### config.mk
export PLATFORM = ihp-sg13g2
export DESIGN_NAME = oprandb_buffpc_ctrl_flat
export DESIGN_NICKNAME = d
export VERILOG_FILES = /design/src/rtl/oprandb_buffpc_ctrl_if.sv /design/src/rtl/oprandb_buffpc_ctrl.sv /design/src/flat_wrapper.sv
export SDC_FILE = /design/constraint.sdc
export NUM_CORES = 1
export LEC_CHECK = 0
export ABC_AREA = 1
export BUFFER_PORTS_ARGS = -buffer_cell sg13g2_buf_2
export CELL_PAD_IN_SITES_DETAIL_PLACEMENT = 0
export CELL_PAD_IN_SITES_GLOBAL_PLACEMENT = 1
export CORE_AREA = 18 18 81 84
export CTS_CLUSTER_DIAMETER = 60
export CTS_CLUSTER_SIZE = 5
export DETAILED_ROUTE_END_ITERATION = 6
export DIE_AREA = 0 0 99 102
export HOLD_SLACK_MARGIN = 0.08
export PLACE_DENSITY_LB_ADDON = 0.1
export SYNTH_ARGS = -nofsm -noshare
export SYNTH_HDL_FRONTEND = slang
export SYNTH_SLANG_ARGS = --single-unit
### constraint.sdc
create_clock -name clk -period 0.9 [get_ports clk]
set_input_delay 0.18 -clock clk [delete_from_list [all_inputs] [get_ports clk]]
set_output_delay 0.18 -clock clk [all_outputs]
set_load 0.005 [all_outputs]
### src/rtl/oprandb_buffpc_ctrl_if.sv
`default_nettype none
// ============================================================================
// oprandb_buffpc_ctrl_if : instruction-field / step-sequencing bundle. Rev 1.0
// ============================================================================
interface oprandb_buffpc_ctrl_if #(
  parameter int CNT_W = 3
);
  logic [4:0]       InsM;
  logic [1:0]       InsL;
  logic [CNT_W-1:0] Cnt;
  logic             Buff_PC;
  logic             OprandB;

  // master = instruction register side, slave = the sequencer
  modport master (output InsM, output InsL, input Cnt, input Buff_PC, input OprandB);
  modport slave  (input InsM, input InsL, output Cnt, output Buff_PC, output OprandB);
endinterface
`default_nettype wire

### src/rtl/oprandb_buffpc_ctrl.sv
`default_nettype none
// ============================================================================
// oprandb_buffpc_ctrl : micro-step counter with end-of-instruction and
// operand-B decode for the multicycle controller.                   Rev 1.0
// ============================================================================
module oprandb_buffpc_ctrl #(
  parameter int CNT_W = 3
) (
  input  logic                   clk,
  input  logic                   Rst,
  oprandb_buffpc_ctrl_if.slave   bus
);

  localparam logic [CNT_W-1:0] STEP_EXEC = CNT_W'(2);
  localparam logic [CNT_W-1:0] STEP_MEM  = CNT_W'(3);
  localparam logic [CNT_W-1:0] STEP_WB   = CNT_W'(4);

  logic [CNT_W-1:0] cnt;
  logic [CNT_W-1:0] last_step;
  logic             imm_op;
  logic             hlt_op;
  logic             past_decode;
  logic             buff_pc;

  // Unlisted opcodes (and X/Z in simulation) fall to the NOP defaults.
  always_comb begin
    last_step = STEP_EXEC;
    imm_op    = 1'b0;
    hlt_op    = 1'b0;
    case (bus.InsM)
      5'b00000: last_step = STEP_MEM;
      5'b00001: begin last_step = STEP_MEM;  imm_op = 1'b1; end
      5'b00010: begin last_step = STEP_MEM;  imm_op = 1'b1; end
      5'b00011: begin last_step = STEP_WB;   imm_op = 1'b1; end
      5'b00100: last_step = STEP_WB;
      5'b00101: begin last_step = STEP_MEM;  imm_op = 1'b1; end
      5'b00110: begin
        if (bus.InsL == 2'b00) last_step = STEP_MEM;
        else                   last_step = STEP_EXEC;
      end
      5'b00111: begin last_step = STEP_MEM;  imm_op = 1'b1; end
      5'b01000: begin last_step = STEP_MEM;  imm_op = 1'b1; end
      5'b01011: last_step = STEP_MEM;
      5'b10000: begin last_step = STEP_EXEC; imm_op = 1'b1; end
      5'b10001: begin last_step = STEP_MEM;  imm_op = 1'b1; end
      5'b10010: last_step = STEP_MEM;
      5'b10011: last_step = STEP_EXEC;
      5'b11000: begin last_step = STEP_EXEC; imm_op = 1'b1; end
      5'b11001: begin last_step = STEP_EXEC; imm_op = 1'b1; end
      5'b11100: begin
        if (bus.InsL == 2'b01) hlt_op = 1'b1;
      end
      default: ;
    endcase
  end

  // Fields are only meaningful once decode (step 1) has completed.
  assign past_decode = Rst && (cnt >= STEP_EXEC);
  assign buff_pc     = past_decode && !hlt_op && (cnt == last_step);

  always_ff @(posedge clk or negedge Rst) begin
    if (!Rst) begin
      cnt <= '0;
    end else if (buff_pc) begin
      cnt <= '0;
    end else if (hlt_op && (cnt == STEP_EXEC)) begin
      cnt <= cnt;
    end else begin
      cnt <= cnt + CNT_W'(1);
    end
  end

  assign bus.Cnt     = cnt;
  assign bus.Buff_PC = buff_pc;
  assign bus.OprandB = past_decode && imm_op;

endmodule
`default_nettype wire

### src/flat_wrapper.sv
// flat-port wrapper written by rule: the top's interface ports become plain ports
module oprandb_buffpc_ctrl_flat 
#(
  parameter int CNT_W = 3
)
  (clk, Rst, bus_InsM, bus_InsL, bus_Cnt, bus_Buff_PC, bus_OprandB);
  oprandb_buffpc_ctrl_if #(.CNT_W(CNT_W)) bus_i ();
  input  logic clk;
  input  logic Rst;
  input wire logic [$bits(bus_i.InsM)-1:0] bus_InsM;
  input wire logic [$bits(bus_i.InsL)-1:0] bus_InsL;
  output wire logic [$bits(bus_i.Cnt)-1:0] bus_Cnt;
  output wire logic [$bits(bus_i.Buff_PC)-1:0] bus_Buff_PC;
  output wire logic [$bits(bus_i.OprandB)-1:0] bus_OprandB;
  assign bus_i.InsM = bus_InsM;
  assign bus_i.InsL = bus_InsL;
  assign bus_Cnt = bus_i.Cnt;
  assign bus_Buff_PC = bus_i.Buff_PC;
  assign bus_OprandB = bus_i.OprandB;
  oprandb_buffpc_ctrl #(.CNT_W(CNT_W)) u_core (.clk(clk), .Rst(Rst), .bus(bus_i));
endmodule
* After elaboration in Yosys (flattened, before gate mapping)
Index checks and enable logic that the tools add are counted. Widths: inputs -> output; s select.
Word-level totals: bits of input ports 9, register bits after elaboration 3, word-level logic and storage cells 40, output and inout bits 5
Cells by class: muxes and demuxes 7, add/sub/neg operators 1, equal/unequal tests 19, reductions and logical operators 11, $lt $le $gt $ge 1
Operator list (number):
- $eq 5x5->1 const B | 6
- $eq 5x3->1 const B | 4
- $eq 5x2->1 const B | 2
- $eq 5x4->1 const B | 2
- $reduce_or 10->1 | 1
- $pmux 3 s3 | 1
- $reduce_or 9->1 | 1
- $mux 3 | 2
- $eq 5x1->1 const B | 1
- $logic_and 1x1->1 | 5
- $logic_not 5->1 | 1
- $mux 1 | 4
- $add 3x1->3 const B | 1
- $eq 3x2->1 const B | 1
- $eq 3x3->1 | 1
- $ge 3x2->1 const B | 1
- $eq 2x1->1 const B | 1
- $logic_not 2->1 | 1
- $ne 2x2->1 const B | 1
- $reduce_or 2->1 | 1
- $logic_not 1->1 | 1

* Depth between registers and ports, before layout
Gate-level depths: netlist of run 1.
word-level depth 7, depth in mapped cells 10, depth with buffers taken out 10

* Worst setup path before layout of run 1
OpenSTA, ideal clock, no wires.
path kind register to output, from reg u_core.cnt[1], in the netlist u_core.bus.Cnt[1], to out bus_Buff_PC, path slack 0.095 ns, buffers on the path 0, stages on the path, launching flop included 7, required time 0.720 ns, arrival time 0.625 ns, cells stage by stage dfrbpq_1 o21ai_1 nor2_1 nand2_1 nor2_1 nand2_1 nor2b_2
On the way: word-level cells in the longest chain between the ends 4, elaborated cells on any way between the ends 5, classes of those cells order compare (1); eq/ne (1); reduce/logical (3)
RTL lines:
- start: declaration | line oprandb_buffpc_ctrl.sv:18 | logic [CNT_W-1:0] cnt;
- start signal: assignment | line oprandb_buffpc_ctrl.sv:67 | cnt <= cnt;
- start signal: assignment | line oprandb_buffpc_ctrl.sv:69 | cnt <= cnt + CNT_W'(1);
- $ge 3x2->1 | line oprandb_buffpc_ctrl.sv:58 | assign past_decode = Rst && (cnt >= STEP_EXEC);
- $logic_and 1x1->1 | line oprandb_buffpc_ctrl.sv:58
- $logic_and 1x1->1 | line oprandb_buffpc_ctrl.sv:59 | assign buff_pc = past_decode && !hlt_op && (cnt == last_step);
- $logic_and 1x1->1 (*) | line oprandb_buffpc_ctrl.sv:59
- end: declaration | line flat_wrapper.sv:13 | output wire logic [$bits(bus_i.Buff_PC)-1:0] bus_Buff_PC;
Mark *: on every way between the ends. The rest lies on a longest branch, timed or not.

* Final worst setup path of run 1
Ends and elaborated chain as after synthesis.

==> out/results.txt, run 1 <==
TritonCTS clock tree - built
Cell taking the most area after synthesis - dfrbpq_1
Worst Setup Start Kind - register
Crit. path cell count - 7
Cells on worst reg2reg path - 9
Achievable frequency - 1.01 GHz
# DRC - 0
Filler Cell Count - 289
Reg-to-reg endpoint - u_core.bus.Cnt[2]
Die H - 102 um
Placed insts - 89
Routed wl Metal4 - 10 um
Post-route ant nets - 0
Min-Delay Path Class - in2async
Hold_ws - 0.323 ns
Commonest non-fill, non-tap cell in the layout - buf_1
Port bufs - 13
PD cells - 768 nW/um^2
Leakage - 185 nW
Crit path buf inv count - 1
Die Area - 10100 um^2
Slew @ Worst Pin - 0.110 ns
Synth top area cells - dfrbpq_1, nand2_1, nor2_1
Clock Skews - 0.00623 ns
Post-synthesis xor/xnor area fraction - 4.30%
R2R Path Start - u_core.bus.Cnt[1]
Die width - 99 um
Simple-Gate Fraction of Synth Area - 56.2%
Critical Path AT - 0.81 ns
Max reg flops - 3
Worst vdd ir - 0.00570 V
FF+latch count, synth - 3
Final Non-Filler Cells - 99
Largest family of logic cells by synthesized area - simple AND/OR/NAND/NOR gates
Gr usage total - 2.68%
Crit path cell chain - o21ai_1 -> nor2_1 -> nand2_1 -> nor2_2 -> nand2_2 -> nor2b_2 -> buf_2
FP Rows - 17
CP max stage delay - 0.18 ns
Sequential share of the synthesized area - 21.8%
Routed WL - 1.67 mm
Cell count after synthesis - 61
Violated checks - negative setup slack
Setup violators final - 3
Final Hold Fails - 0
Netlist Area Pre-Place - 675 um^2
Hold Buf Count CTS - 0
FF-to-FF setup slack - -0.01 ns
Compound-Gate Fraction of Synth Area - 7.53%
Final core utilization - 28.7%
DRT iter0 DRCs - 15
Status - finished with violations
Most frequent cells in the layout - buf_1, buf_2, nand2_2
Wire length on Metal2 - 962 um
Post-DR vias/cell - 4.58
Max-fanout violation count - 0
Number of global-route vias before repair - 523
First-pass GRT wire length - 3.00 mm
Clk sinks - 3
Initial Util - 16.8%
Post-synthesis mux area share - 0%
Final #Nets - 109
CP endpoint - bus_Buff_PC
Proportion of layout cells with a drive suffix above 1 - 45.5%
Total gr overflow - 0
Worst Path Max Fanout - 2
Minimum clock period - 0.985 ns
Drt wl/cell - 16.9 um
Metal3 WL - 699 um
RSZ-0062 raised after global routing - yes
Via count - 453
Synth top area share - 21.8%
Syn nets - 70
Initial DRT Pass Iterations - 2
Fin crit share - 109%
PnR worst setup slack - -0.0855 ns
Initial antenna violation count - 0
Reg clk slew, reported paths - 0.03 ns
Top Ports - 14
Diode count - 0
Num CTS Buffers - 3
Setup CP Type - reg2out
Buffers from clock root to sink, at most - 2
Crit-path leading delay family - simple AND/OR/NAND/NOR gates
Final Max Slew Viols - 0
Yosys warnings - 1
Yosys cell types - 19
Worst path slowest cell - dfrbpq_2
Largest net degree at the start of global routing - 6
Clock latency on the worst-skew pair - 0.14 ns
H-tree depth - 1
Crit path capture type - output port
Mapped Avg Cell Area - 11.1 um^2
Tap cells - 0
CP Launch Point - u_core.bus.Cnt[1]
HPWL Detailed - 1.39 mm
CTS root buf - buf_2
Area growth syn-to-layout - 70.4%
Area of the core - 4010 um^2
Max_slew headroom - 95.6%
Critical Path RT - 0.72 ns
GPL Wtd Cong - 0.475
Max-Cap Viols - 0
-- Yosys cell counts --
| library cell | instances |
|---|---|
| xor2_1 | 1 |
| nor3_1 | 3 |
| nand2_1 | 10 |
| nand3b_1 | 1 |
| inv_4 | 3 |
| inv_2 | 2 |
| nor2_1 | 8 |
| nor2_2 | 5 |
| a21oi_1 | 3 |
| xnor2_1 | 1 |
| a21oi_2 | 1 |
| nand2b_2 | 1 |
| nand2_2 | 5 |
| o21ai_1 | 1 |
| nor2b_1 | 3 |
| nor2b_2 | 1 |
| inv_1 | 4 |
| dfrbpq_1 | 3 |
| nand3_1 | 5 |
-- power by group --
part	switching (mW)	internal (mW)
logic	0.205	0.259
registers	0.0200	0.285
clock network	0.0451	0.0683
total	0.270	0.612
-- final cells by class --
cell class / count / area [um^2] / share of cell area [%]
multi-input combinational: 49 / 504 / 43.8
inverter: 9 / 70.8 / 6.15
clock inverter: 1 / 5.44 / 0.473
sequential: 3 / 149 / 12.9
timing repair buffer: 34 / 394 / 34.2
clock buffer: 3 / 27.2 / 2.37
-- logic make-up (layout without fill, tap and decap cells) --
group           count (synthesis)  in the layout
compound gates                  5              5
buf+inv                         9             47
flops                           3              3
simple gates                   42             42
xor+xnor                        2              2
-- through the flow --
step,power (mW),instance area [um^2],TNS (ns),worst slack (ns)
after floorplan,0.526,675,0,0.0952
after global placement,0.719,902,-0.640,-0.197
after detailed placement,0.712,902,-0.542,-0.180
after CTS,0.873,1130,-0.184,-0.101
after global routing,0.957,1150,-0.522,-0.172
final,0.883,1150,-0.139,-0.0855
-- routing by layer --
layer	GRT usage (%)	up-vias	share of wire (%)
Metal5	0	-	0
Metal4	0	0	0.60
Metal2	7.05	183	58
Metal1	-	268	-
Metal3	3.98	2	42
-- worst register-to-register path, stage delays in order, from the launching register on --
cell      delay (ns)
dfrbpq_2        0.18
o21ai_1         0.08
nor2_1          0.08
nand2_1         0.07
nor2_2          0.07
nand2_2         0.06
nor2b_2         0.06
buf_1           0.10
buf_1           0.08
nor2b_1         0.03
-- worst min path at each step --
stage,start,end,slack (ns),depth (start not counted)
after floorplan,Rst,u_core.bus.Cnt[0],0.28,0
after global placement,u_core.bus.Cnt[0],u_core.bus.Cnt[0],0.44,4
after detailed placement,u_core.bus.Cnt[0],u_core.bus.Cnt[1],0.44,4
after CTS,Rst,u_core.bus.Cnt[2],0.33,2
after global routing,Rst,u_core.bus.Cnt[2],0.34,2
final,Rst,u_core.bus.Cnt[2],0.32,2
-- what timing repair did --
item | 4_1_cts | 5_1_grt
pin swaps | 10 | 5
endpoints found under the setup margin | 3 | 5
gates resized for setup | 18 | 4
setup buffers | 6 | 1
Note: power is estimated with default switching activity, not from simulation.
==> run 2, diff against run 1 <==
--- a/config.mk
+++ b/config.mk
@@ -5,7 +5,6 @@
 export SDC_FILE = /design/constraint.sdc
 export NUM_CORES = 1
 export LEC_CHECK = 0
-export ABC_AREA = 1
 export BUFFER_PORTS_ARGS = -buffer_cell sg13g2_buf_2
 export CELL_PAD_IN_SITES_DETAIL_PLACEMENT = 0
 export CELL_PAD_IN_SITES_GLOBAL_PLACEMENT = 1
==> out/results.txt, run 2 <==
Top Ports - 14
Post-route ant nets - 0
Initial Util - 18.0%
Worst Path Max Fanout - 6
Commonest cells post-synth - a221oi_1, nor2_1, nor2b_1
Syn nets - 58
Cell taking the most area after synthesis - dfrbpq_1
NetSw - 268 uW
Placed insts - 85
Die H - 102 um
Hold_ws - 0.343 ns
Final Non-Filler Cells - 97
Achievable frequency - 0.901 GHz
Final core utilization - 32.9%
FF-to-FF setup slack - 0.02 ns
Area of the core - 4010 um^2
CTS root buf - buf_2
GPL Wtd Cong - 0.492
Setup CP Type - in2out
# DRC - 0
Yosys cell types - 26
Sw Ratio - 30.4%
Max-Cap Viols - 0
Max_slew headroom - 93.4%
Die Area - 10100 um^2
Max-fanout violation count - 0
Number of global-route vias before repair - 515
Highest routed metal layer - Metal4
Area growth syn-to-layout - 83.4%
TritonCTS clock tree - built
HPWL Detailed - 1.63 mm
Gr usage total - 3.00%
Metal3 WL - 846 um
Minimum clock period - 1.11 ns
Total Power - 880 uW
Reg power frac - 37.1%
Cell count after synthesis - 49
Buffers from clock root to sink, at most - 2
Most frequent cells in the layout - buf_1, buf_2, buf_8
FF+latch count, synth - 3
First-pass GRT wire length - 3.25 mm
Commonest non-fill, non-tap cell in the layout - buf_1
Sequential share of the synthesized area - 20.4%
Final Max Slew Viols - 0
Worst vdd ir - 0.00264 V
Status - finished with violations
Violated checks - negative setup slack
Final Hold Fails - 0
Crit-path leading delay family - simple AND/OR/NAND/NOR gates
Gate power share - 50.1%
PD cells - 666 nW/um^2
Proportion of layout cells with a drive suffix above 1 - 35.1%
Clock Skews - 0.00294 ns
Crit path capture type - output port
Max reg flops - 3
R2R Path Start - u_core.bus.Cnt[1]
Setup violators final - 5
RSZ-0062 raised after global routing - yes
Final #Nets - 107
Leakage - 177 nW
Die width - 99 um
Initial antenna violation count - 0
Worst Setup Start Kind - primary input
Via count - 488
Post-DR vias/cell - 5.03
Num CTS Buffers - 3
Largest net degree at the start of global routing - 9
Netlist Area Pre-Place - 720 um^2
Reg clk slew, reported paths - 0.03 ns
H-tree depth - 1
Port bufs - 13
PnR worst setup slack - -0.210 ns
Hold wc startpoint - u_core.bus.Cnt[0]
Min-Delay Path Class - reg2reg
Routed wl Metal4 - 6 um
Diode count - 0
Total gr overflow - 0
CP max stage delay - 0.16 ns
Mapped Avg Cell Area - 14.7 um^2
Clock Power Share - 12.8%
Setup TNS - -0.486 ns
Wire length on Metal2 - 1.22 mm
Cell-internal power - 612 uW
Crit path buf inv count - 3
Initial DRT Pass Iterations - 4
Yosys warnings - 1
FP Rows - 17
Predominant post-synthesis flop cell - dfrbpq_1
Tap cells - 0
DRT iter0 DRCs - 13
Critical Path AT - 0.93 ns
Worst path slowest cell - nor4_2
CP Launch Point - bus_InsM[3]
Clk sinks - 3
Slew @ Worst Pin - 0.165 ns
Clock latency on the worst-skew pair - 0.14 ns
Routed WL - 2.07 mm
Critical Path RT - 0.72 ns
Synth top area cells - dfrbpq_1, nor4_2, a221oi_1
Fin crit share - 123%
Drt wl/cell - 21.4 um
Crit path cell chain - buf_16 -> buf_1 -> mux2_1 -> nor3_2 -> nor4_2 -> xor2_1 -> and2_1 -> buf_2
Synth top area share - 20.4%
-- run 2: logic make-up after synthesis --
family,share of synthesized area (%)
multiplexers,5.04
buffers and inverters,8.31
AO/OA/AOI/OAI,17.6
flip-flops,20.4
XOR/XNOR,2.02
AND/OR/NAND/NOR,46.6
-- run 2: cell type report --
type,instances,area [um^2]
timing repair buffer,46,601
clock buffer,3,27.2
clock inverter,1,5.44
fill,284,2690
sequential,3,149
multi-input combinational,44,539
-- run 2: per-stage QoR --
stage	setup slack (ns)	instance area, um^2
after floorplan	-0.0999	731
after detailed placement	-0.308	989
after global routing	-0.276	1320
after global placement	-0.312	989
final	-0.210	1320
after CTS	-0.223	1280
-- run 2: path summary, 6_finish.rpt --
kind / to / cells past startpoint
setup / recovery: bus_Buff_PC / 8
hold / removal: u_core.bus.Cnt[0] / 1
setup reg to reg: u_core.bus.Cnt[2] / 6
hold reg to reg: u_core.bus.Cnt[0] / 1
max in group asynchronous: u_core.bus.Cnt[1] / 2
min in group asynchronous: u_core.bus.Cnt[2] / 2
-- run 2: routing by layer --
metal | global-route usage [%] | vias to the layer above
Metal5 | 0 | -
Metal4 | 0 | 0
Metal3 | 4.42 | 3
Metal2 | 7.95 | 199
Metal1 | - | 286
-- run 2: what timing repair did --
item                                    4_1_cts  5_1_grt
pin swaps                                    10        6
hold buffers                                  0        0
endpoints found under the setup margin        5        5
resized for setup                            21        5
setup buffers                                 7        2
gates cloned                                  0        0
-- run 2: worst reg2reg max path, delay by kind of cell, from the launching register on --
kind | cells | stage delay [ns]
buf+inv | 1 | 0.08
compound gates | 2 | 0.19
simple gates | 3 | 0.29
flops | 1 | 0.19
-- run 2: power groups by stage --
stage | logic [mW] | registers [mW] | clock network [mW]
global placement | 0.381 | 0.324 | 0
CTS | 0.435 | 0.331 | 0.115
floorplan | 0.175 | 0.333 | 0
global route | 0.492 | 0.337 | 0.128
finish | 0.441 | 0.326 | 0.113
detailed placement | 0.374 | 0.322 | 0
==> run 3, diff against run 2 <==
--- a/config.mk
+++ b/config.mk
@@ -6,15 +6,18 @@
 export NUM_CORES = 1
 export LEC_CHECK = 0
 export BUFFER_PORTS_ARGS = -buffer_cell sg13g2_buf_2
+export CAP_MARGIN = 20
 export CELL_PAD_IN_SITES_DETAIL_PLACEMENT = 0
 export CELL_PAD_IN_SITES_GLOBAL_PLACEMENT = 1
 export CORE_AREA = 18 18 81 84
+export CTS_BUF_LIST = sg13g2_buf_4 sg13g2_buf_8
 export CTS_CLUSTER_DIAMETER = 60
 export CTS_CLUSTER_SIZE = 5
 export DETAILED_ROUTE_END_ITERATION = 6
 export DIE_AREA = 0 0 99 102
 export HOLD_SLACK_MARGIN = 0.08
 export PLACE_DENSITY_LB_ADDON = 0.1
+export RECOVER_POWER = 100
 export SYNTH_ARGS = -nofsm -noshare
 export SYNTH_HDL_FRONTEND = slang
 export SYNTH_SLANG_ARGS = --single-unit
==> out/results.txt, run 3 (synthesis gave the netlist of run 2 again) <==
Final core utilization - 33.2%
Filler Cell Count - 284
Min-Delay Path Class - reg2reg
Crit-path leading delay family - simple AND/OR/NAND/NOR gates
Initial DRT Pass Iterations - 4
Final #Nets - 107
Violated checks - negative setup slack
Crit path cell chain - buf_16 -> buf_1 -> mux2_1 -> nor3_2 -> nor4_2 -> xor2_1 -> and2_1 -> buf_2
Worst Setup Start Kind - primary input
R2R Path Start - u_core.bus.Cnt[1]
Achievable frequency - 0.903 GHz
CP Launch Point - bus_InsM[3]
CP max stage delay - 0.16 ns
Worst path slowest cell - nor4_2
GPL Wtd Cong - 0.492
Top Ports - 14
Proportion of layout cells with a drive suffix above 1 - 30.9%
TritonCTS clock tree - built
Largest net degree at the start of global routing - 9
Area of the core - 4010 um^2
Slew @ Worst Pin - 0.163 ns
First-pass GRT wire length - 3.25 mm
Total gr overflow - 0
Reg clk slew, reported paths - 0.03 ns
Setup CP Type - in2out
Port bufs - 13
Dpl cell area - 989 um^2
FP Rows - 17
Crit path buf inv count - 3
Drt wl/cell - 21.1 um
Critical Path RT - 0.72 ns
Placed insts - 85
Via count - 485
Number of global-route vias before repair - 515
FF-to-FF setup slack - 0.02 ns
Die Area - 10100 um^2
Max reg flops - 3
Routed WL - 2.05 mm
Clock Skews - 0.00132 ns
Minimum clock period - 1.11 ns
Leakage - 176 nW
Most frequent cells in the layout - buf_1, buf_8, buf_2
Clk sinks - 3
Final Max Slew Viols - 0
Die width - 99 um
Final Non-Filler Cells - 97
CTS root buf - buf_4
Status - finished with violations
Max-Cap Viols - 0
Area growth syn-to-layout - 84.6%
Total Power - 923 uW
Critical Path AT - 0.93 ns
Worst Path Max Fanout - 6
PnR worst setup slack - -0.207 ns
Setup violators final - 5
Die H - 102 um
PD cells - 694 nW/um^2
# DRC - 0
Max_slew headroom - 93.5%
Fin crit share - 123%
Hold wc startpoint - u_core.bus.Cnt[0]
Crit path capture type - output port
Initial Util - 18.0%
Initial antenna violation count - 0
Final Cell Area - 1330 um^2
Hold depth - 1
Crit. path cell count - 8
Gr usage total - 3.00%
Post-route ant nets - 0
Clock latency on the worst-skew pair - 0.15 ns
Post-DR vias/cell - 5.00
RSZ-0062 raised after global routing - yes
Diode count - 0
Num CTS Buffers - 3
Max-fanout violation count - 0
Hold Buf Count CTS - 0
CP endpoint - bus_Buff_PC
Tap cells - 0
H-tree depth - 1
HPWL Detailed - 1.63 mm
Place WS - -0.308 ns
Reg-to-reg endpoint - u_core.bus.Cnt[1]
Commonest non-fill, non-tap cell in the layout - buf_1
Cells on worst reg2reg path - 6
Worst vdd ir - 0.00293 V
DRT iter0 DRCs - 15
Buffers from clock root to sink, at most - 2
Final Hold Fails - 0
## run 3: cell types whose count changed in the layout (fill, tap and decap cells not counted)
cell	change
buf_1	+4
buf_4	+3
buf_2	-7
## run 3: stage by stage
stage               hold WS [ns]  setup TNS, ns
floorplan                  0.277         -0.206
global placement           0.348          -1.27
detailed placement         0.334          -1.24
CTS                        0.344         -0.500
global route               0.377         -0.824
finish                     0.341         -0.425
## run 3: cell type report
type                       count  area (um^2)  area share (%)
multi-input combinational     44          539            40.5
clock buffer                   3         43.5            3.27
clock inverter                 1         5.44           0.409
timing repair buffer          46          593            44.6
sequential                     3          149            11.2
## run 3: per-layer routing
| metal | wire (um) | track usage (%) |
|---|---|---|
| Metal2 | 1220 | 7.95 |
| Metal4 | 0 | 0 |
| Metal3 | 822 | 4.42 |
| Metal5 | 0 | 0 |
## run 3: worst min-delay path by stage
stage	endpoint
floorplan	u_core.bus.Cnt[0]
global placement	u_core.bus.Cnt[0]
detailed placement	u_core.bus.Cnt[0]
CTS	u_core.bus.Cnt[2]
global route	u_core.bus.Cnt[0]
finish	u_core.bus.Cnt[0]
## run 3: what timing repair did
action / 4_1_cts / 5_1_grt
setup buffers: 7 / 2
cloned: 0 / 0
gates resized for setup: 21 / 5
endpoints found under the hold margin: 0 / 0
setup endpoints to repair: 5 / 5
pin swaps: 10 / 6
## run 3: where the power goes
group	switching, mW	internal [mW]	total (mW)
Combinational	0.176	0.250	0.425
Sequential	0.0452	0.281	0.326
Clock	0.0469	0.124	0.171
